==> config.mk <==
export PLATFORM = asap7
export DESIGN_NAME = bcd_timer_controller_flat
export DESIGN_NICKNAME = d
export VERILOG_FILES = /design/src/rtl/bcd_timer_if.sv /design/src/rtl/bcd_timer_controller.sv /design/src/flat_wrapper.sv
export SDC_FILE = /design/constraint.sdc
export NUM_CORES = 1
export LEC_CHECK = 0
export BUFFER_PORTS_ARGS = -buffer_cell BUFx2_ASAP7_75t_R
export CORE_AREA = 2 2 7.1 7.3
export CORNER = TC
export CTS_CLUSTER_SIZE = 20
export DETAILED_ROUTE_END_ITERATION = 7
export DIE_AREA = 0 0 9.1 9.3
export HOLD_SLACK_MARGIN = 6.0
export PLACE_DENSITY_LB_ADDON = 0.15
export SETUP_SLACK_MARGIN = 15.0
export SLEW_MARGIN = 40
export SYNTH_ARGS = -nofsm -noshare
export SYNTH_HDL_FRONTEND = slang
export SYNTH_SLANG_ARGS = --single-unit
==> constraint.sdc <==
# times in ps, capacitances in fF
create_clock -name clk -period 490 [get_ports clk]
set_input_delay 147 -clock clk [delete_from_list [all_inputs] [get_ports clk]]
set_output_delay 147 -clock clk [all_outputs]
set_load 2 [all_outputs]
==> src/rtl/bcd_timer_if.sv <==
// Bus bundle for the two-digit BCD countdown timer.
// The master drives the controls and the preset. The slave returns the count and status.
interface bcd_timer_if;
   logic       start;
   logic       pause;
   logic       tick;
   logic [7:0] preset;
   logic [3:0] tens;
   logic [3:0] units;
   logic       running;
   logic       done;
   logic       err;
   logic [1:0] state;

   modport master (
      output start, pause, tick, preset,
      input  tens, units, running, done, err, state
   );

   modport slave (
      input  start, pause, tick, preset,
      output tens, units, running, done, err, state
   );
endinterface

==> src/rtl/bcd_timer_controller.sv <==
// Two-digit BCD countdown timer with the states IDLE, RUN, PAUSED and FINISHED.
// done and err are registered one-cycle pulses.
module bcd_timer_controller (
   input  logic        clk,
   input  logic        clear,
   bcd_timer_if.slave  bus
);

   typedef enum logic [1:0] {
      IDLE     = 2'b00,
      RUN      = 2'b01,
      PAUSED   = 2'b10,
      FINISHED = 2'b11
   } state_t;

   state_t     state_reg, state_next;
   logic [3:0] tens_reg, tens_next;
   logic [3:0] units_reg, units_next;
   logic       done_reg, done_next;
   logic       err_reg, err_next;
   logic       load_req;

   // A preset is accepted only when every nibble is a legal BCD digit.
   logic [1:0] nibble_ok;
   genvar gi;
   generate
      for (gi = 0; gi < 2; gi++) begin : g_nibble
         assign nibble_ok[gi] = (bus.preset[gi*4 +: 4] <= 4'd9);
      end
   endgenerate

   logic preset_valid;
   logic preset_zero;
   assign preset_valid = &nibble_ok;
   assign preset_zero  = (bus.preset == 8'h00);

   // Decrement with borrow. The count can never go below 00, so no code outside 0-9 is produced.
   logic       count_zero;
   logic       dec_zero;
   logic [3:0] dec_tens;
   logic [3:0] dec_units;
   assign count_zero = (tens_reg == 4'd0) && (units_reg == 4'd0);
   assign dec_zero   = (tens_reg == 4'd0) && (units_reg == 4'd1);
   assign dec_units  = (units_reg != 4'd0) ? units_reg - 4'd1 : 4'd9;
   assign dec_tens   = (units_reg != 4'd0) ? tens_reg : tens_reg - 4'd1;

   // State, count and pulse registers. clear takes priority over every other input.
   always_ff @(posedge clk) begin
      if (clear) begin
         state_reg <= IDLE;
         tens_reg  <= 4'd0;
         units_reg <= 4'd0;
         done_reg  <= 1'b0;
         err_reg   <= 1'b0;
      end else begin
         state_reg <= state_next;
         tens_reg  <= tens_next;
         units_reg <= units_next;
         done_reg  <= done_next;
         err_reg   <= err_next;
      end
   end

   // Next-state, count and pulse logic. A load request is resolved after the state decode.
   always_comb begin
      state_next = state_reg;
      tens_next  = tens_reg;
      units_next = units_reg;
      done_next  = 1'b0;
      err_next   = 1'b0;
      load_req   = 1'b0;

      case (state_reg)
         IDLE, FINISHED: begin
            load_req = bus.start;
         end
         RUN: begin
            // pause wins over start and over tick in the same cycle.
            if (bus.pause) begin
               state_next = PAUSED;
            end else if (bus.start) begin
               load_req = 1'b1;
            end else if (bus.tick && !count_zero) begin
               tens_next  = dec_tens;
               units_next = dec_units;
               if (dec_zero) begin
                  state_next = FINISHED;
                  done_next  = 1'b1;
               end
            end
         end
         PAUSED: begin
            // Resuming keeps the frozen count. Only start without pause leaves this state.
            if (bus.start && !bus.pause) begin
               state_next = RUN;
            end
         end
         default: begin
            state_next = IDLE;
         end
      endcase

      if (load_req) begin
         if (!preset_valid) begin
            // An invalid preset leaves the count and the state untouched.
            err_next = 1'b1;
         end else begin
            tens_next  = bus.preset[7:4];
            units_next = bus.preset[3:0];
            if (preset_zero) begin
               state_next = FINISHED;
               done_next  = 1'b1;
            end else begin
               state_next = RUN;
            end
         end
      end
   end

   assign bus.tens    = tens_reg;
   assign bus.units   = units_reg;
   assign bus.state   = state_reg;
   assign bus.running = (state_reg == RUN);
   assign bus.done    = done_reg;
   assign bus.err     = err_reg;

endmodule

==> src/flat_wrapper.sv <==
// flat-port wrapper written by rule: the top's interface ports become plain ports
module bcd_timer_controller_flat 
  (clk, clear, bus_start, bus_pause, bus_tick, bus_preset, bus_tens, bus_units, bus_running, bus_done, bus_err, bus_state);
  bcd_timer_if bus_i ();
  input  logic clk;
  input  logic clear;
  input wire logic [$bits(bus_i.start)-1:0] bus_start;
  input wire logic [$bits(bus_i.pause)-1:0] bus_pause;
  input wire logic [$bits(bus_i.tick)-1:0] bus_tick;
  input wire logic [$bits(bus_i.preset)-1:0] bus_preset;
  output wire logic [$bits(bus_i.tens)-1:0] bus_tens;
  output wire logic [$bits(bus_i.units)-1:0] bus_units;
  output wire logic [$bits(bus_i.running)-1:0] bus_running;
  output wire logic [$bits(bus_i.done)-1:0] bus_done;
  output wire logic [$bits(bus_i.err)-1:0] bus_err;
  output wire logic [$bits(bus_i.state)-1:0] bus_state;
  assign bus_i.start = bus_start;
  assign bus_i.pause = bus_pause;
  assign bus_i.tick = bus_tick;
  assign bus_i.preset = bus_preset;
  assign bus_tens = bus_i.tens;
  assign bus_units = bus_i.units;
  assign bus_running = bus_i.running;
  assign bus_done = bus_i.done;
  assign bus_err = bus_i.err;
  assign bus_state = bus_i.state;
  bcd_timer_controller u_core (.clk(clk), .clear(clear), .bus(bus_i));
endmodule
Word-level counts from Yosys, hierarchy flattened. Cells that the tools add are included.

Add/subtract/negate cells: 2. Order comparisons: 2. Eq/ne operators: 4. Multiplexer cells: 35. Bitwise logic cells: 1. Reductions and logical operators: 14.

Operators by type and width (number): 4-bit 2-to-1 mux (14); 2-bit 2-to-1 mux (8); 1-bit 2-to-1 mux (11); 4-bit <= comparator (second input constant) (2); 4-bit zero test (2); 8-bit zero test (1); 4-bit by 1-bit subtractor with 4-bit output (second input constant) (2); 2-bit == test (second input constant) (2); 4-bit by 1-bit == test with 1-bit output (second input constant) (1); 1-bit logical AND (4); 2-bit case mux with 2 select lines (1); 4-bit nonzero test (1); 2-bit OR reduction (2); 2-bit by 1-bit == test with 1-bit output (second input constant) (1); 1-bit zero test (2); 2-bit zero test (1); 1-bit case mux with 2 select lines (1); 2-bit AND reduction (1); 1-bit NOT (1).

Register bits: 12. Input port bits: 13. Word-level logic and storage cells: 63.

Logic depth before layout (Yosys ltp).
Word-level depth: 11. Mapped depth: 7. Depth with buffers taken out: 5.

Worst setup path after synthesis. Ideal clock, no wire load.

Kind: input to register. Start: input port bus_start. End: register u_core.units_reg[2] (netlist: u_core.bus.units[2]). Setup time: 20.2 ps. Data arrival time: 299.2 ps. Data required time: 469.8 ps. Path slack: 170.7 ps. Stages: 5. Path buffers: 0. Path through: INVx1 > AND5x1 > AND4x2 > OR3x1 > OA211x2.

Word-level cells in the longest chain between the ends: 5. Elaborated cells between the ends (all ways): 8. Those cells by class: mux (8).

Ends and longest elaborated chain: from (decl) (RTL line flat_wrapper.sv:7) `input wire logic [$bits(bus_i.start)-1:0] bus_start;`; 4-bit 2-to-1 mux (RTL line bcd_timer_controller.sv:81) `end else if (bus.start) begin`; 4-bit 2-to-1 mux (RTL line bcd_timer_controller.sv:79) `if (bus.pause) begin`; 4-bit 2-to-1 mux (RTL line bcd_timer_controller.sv:73) `case (state_reg)`; 4-bit 2-to-1 mux (RTL line bcd_timer_controller.sv:104) `if (!preset_valid) begin`; 4-bit 2-to-1 mux (*) (RTL line bcd_timer_controller.sv:103) `if (load_req) begin`; to (signal assigned) (RTL line bcd_timer_controller.sv:58) `units_reg <= units_next;`; to (decl) (RTL line bcd_timer_controller.sv:18) `logic [3:0] units_reg, units_next;`.

Mark *: on every way between the ends. The rest lies on a longest branch, timed or not. A chain may end at the register's enable or synchronous reset.

Final worst setup path.
Start: register u_core.state_reg[0] (netlist: u_core.bus.state[0]). End: output port bus_running.

Word-level cells in the longest chain between the ends: 1.

Ends and longest elaborated chain: from (decl) (RTL line bcd_timer_controller.sv:16) `state_t state_reg, state_next;`; from (signal assigned) (RTL line bcd_timer_controller.sv:56) `state_reg <= state_next;`; 2-bit by 1-bit == test with 1-bit output (RTL line bcd_timer_controller.sv:123) `assign bus.running = (state_reg == RUN);`; to (decl) (RTL line flat_wrapper.sv:13) `output wire logic [$bits(bus_i.running)-1:0] bus_running;`.

Every way passes these cells.

==> impl_metrics.env <==
export IMPL_status="finished clean"
export IMPL_ctsResizeCount=0
export IMPL_drt_iter0_drc=21
export IMPL_max_cap_violations=0
export IMPL_cts_tree="built"
export IMPL_n_fill_cell=160
export IMPL_place_gp_congestion=0.501
export IMPL_rsz0062_at_grt="no"
export IMPL_grt_max_degree=13
export IMPL_dp_hpwl_microns=217
export IMPL_drc_errors=0
export IMPL_finalSetupViolations=0
export IMPL_syn_area_sq_um=11.7
export IMPL_synth_seq_cells=12
export IMPL_p_clk_share_pct=27.0
export IMPL_seq_area_sq_um=3.50
export IMPL_dpl_worst_slack_ps=141
export IMPL_wl_per_cell_microns=1.62
export IMPL_layout_drive_gt1_share_pct=40.8
export IMPL_diodes=0
export IMPL_clockBufferDepth=2
export IMPL_grt_overflow=0
export IMPL_mappedNetlistNets=113
export IMPL_root_buffer="BUFx2"
export IMPL_end_kind="primary output"
export IMPL_layout_nets=139
export IMPL_fmax_mhz=3030
export IMPL_cp_arrival_ps=183
export IMPL_area_growth_pct=25.3
export IMPL_die_area_sq_um=84.6
export IMPL_viasPerCell=6.09
export IMPL_ant_nets=0
export IMPL_netlist_instances=100
export IMPL_power_density_nw_per_um2=5110
export IMPL_design_area_sq_um=14.7
export IMPL_total_power_w=0.0000751
export IMPL_finalHoldViolations=0
export IMPL_dr_total_vias=993
export IMPL_cts_made_buffers=3
export IMPL_internal_power_w=0.0000515
export IMPL_multiInputGateArea_sq_um=7.17
export IMPL_period_needed_ps=330
export IMPL_yosysUniqueCellTypes=24
export IMPL_groute_usage_overall_pct=3.91
export IMPL_power_switching_w=0.0000235
export IMPL_cts_sinks=12
export IMPL_placed_cell_area_sq_um=14.3
export IMPL_crit_fanout=5
export IMPL_finalMaxSlewViolations=0
export IMPL_wl_microns=264
export IMPL_p_leak_nw=12.6
export IMPL_detail_route_first_pass_iterations=4
export IMPL_fp_row_count=19
export IMPL_yosysWarnings=1
export IMPL_fin_util_pct=57.0
export IMPL_ctsHoldBuffers=0
export IMPL_seq_power_share_pct=45.0
export IMPL_initial_core_util_pct=45.5
export IMPL_fin_crit_sh_pct=67.3
export IMPL_first_global_vias=1010
export IMPL_layout_setup_ws_ps=160
export IMPL_required_ps=343
export IMPL_chipWidth_microns=9.10
export IMPL_critical_path_class="reg2out"
export IMPL_hp_class="reg2reg"
export IMPL_path_clk_slew_ps=25
export IMPL_tightest_slew_ps=71.4
export IMPL_finClkSkew_ps=2.74
export IMPL_cts_setup_buffers=0
export IMPL_combPwrFrac_pct=28.0
export IMPL_crit_path_start_kind="flop"
export IMPL_portBuffers=25
export IMPL_yosysSeqAreaShare_pct=29.9
export IMPL_syn_mean_instance_area_sq_um=0.117
export IMPL_ioPinCount=26
export IMPL_switching_share_pct=31.3
export IMPL_coreArea_sq_um=25.8
export IMPL_cts_max_level=1
export IMPL_grt_pass1_wl_microns=437
export IMPL_die_h_microns=9.30
export IMPL_clock_latency_ps=41
export IMPL_ir_worst_vdd_v=0.00196
export IMPL_fin_setup_tns_ps=0
export IMPL_slew_headroom_pct=77.7
==> synthesized netlist by cell type <==
cell type / instances / area (sq um)
AND2x2: 6 / 0.525
AND3x1: 10 / 0.875
AND4x1: 1 / 0.102
AND4x2: 2 / 0.233
AND5x1: 3 / 0.350
AO21x1: 4 / 0.350
AO221x1: 2 / 0.292
AOI211x1: 4 / 0.700
AOI21x1: 6 / 0.700
AOI22x1: 1 / 0.146
BUFx2: 3 / 0.219
BUFx3: 1 / 0.0875
DFFHQNx1: 12 / 3.50
INVx1: 17 / 0.744
NAND2x1: 3 / 0.262
NAND3x1: 1 / 0.160
NOR2x1: 1 / 0.0875
OA211x2: 5 / 0.583
OA21x2: 1 / 0.102
OR2x2: 6 / 0.525
OR3x1: 5 / 0.437
OR4x1: 3 / 0.306
OR5x1: 1 / 0.117
XNOR2x2: 2 / 0.321
==> final cells by class <==
class                   instances  share of cell area (%)
clock buffers                   4                    2.28
inverters                      17                    5.06
multi-input cells              67                    48.9
flip-flops and latches         12                    23.8
well taps                      38                    7.55
repair buffers                 25                    12.4
==> per-stage QoR <==
stage / hold WS, ps / instances
2_1_floorplan: 73.6 / 100
3_3_place_gp: 77.9 / 159
3_5_place_dp: 77.6 / 159
4_1_cts: 77.2 / 163
5_1_grt: 81.7 / 163
6_report: 76.7 / 163
==> worst max-delay path, cell delays in order, from the launching register on <==
cell      delay, ps
DFFHQNx1         70
INVx1            23
AND2x2           26
BUFx2            21
==> per-layer routing <==
layer  vias up  part of all wire, %  wire [microns]  global-route usage (%)
M7           -                    0               0                       0
M6           0                    0               0                       0
M5           0                  5.3              14                    1.63
M4          16                   11              28                    1.93
M3          59                   46             122                    7.83
M2         513                   38              99                    7.62
M1         405                    -               -                       -
==> logic make-up (layout without fill, tap and decap cells) <==
logic type | after synthesis | count (layout) | share of synthesized area (%)
buf+inv | 21 | 46 | 8.96
compound gates | 23 | 23 | 24.5
simple gates | 42 | 42 | 34.0
xor+xnor | 2 | 2 | 2.74
flops | 12 | 12 | 29.9
==> final timing paths <==
path                        from                   to  slack, ps  cells after the start
max          u_core.bus.state[0]          bus_running        160                      3
max reg2reg  u_core.bus.units[3]  u_core.bus.units[1]        203                      5
min reg2reg   u_core.bus.tens[3]   u_core.bus.tens[3]         77                      2
min           u_core.bus.tens[3]   u_core.bus.tens[3]         77                      2
==> power groups by stage <==
stage	Combinational, W	Clock [W]	Sequential [W]
4_1_cts	0.0000212	0.0000200	0.0000338
2_1_floorplan	0.0000160	0	0.0000346
3_3_place_gp	0.0000211	0	0.0000350
3_5_place_dp	0.0000211	0	0.0000351
6_report	0.0000210	0.0000202	0.0000338
5_1_grt	0.0000222	0.0000207	0.0000340
==> layout by cell type, fill, tap and decap left out, types with 2 or more instances in the layout <==
| cell | instances |
|---|---|
| BUFx2 | 28 |
| INVx1 | 17 |
| DFFHQNx1 | 12 |
| AND3x1 | 10 |
| AND2x2 | 6 |
| AOI21x1 | 6 |
| OR2x2 | 6 |
| OA211x2 | 5 |
| OR3x1 | 5 |
| AO21x1 | 4 |
| AOI211x1 | 4 |
| NAND2x1 | 3 |
| AND5x1 | 3 |
| OR4x1 | 3 |
| AND4x2 | 2 |
| XNOR2x2 | 2 |
| AO221x1 | 2 |
(Power assumes the default switching activity.)
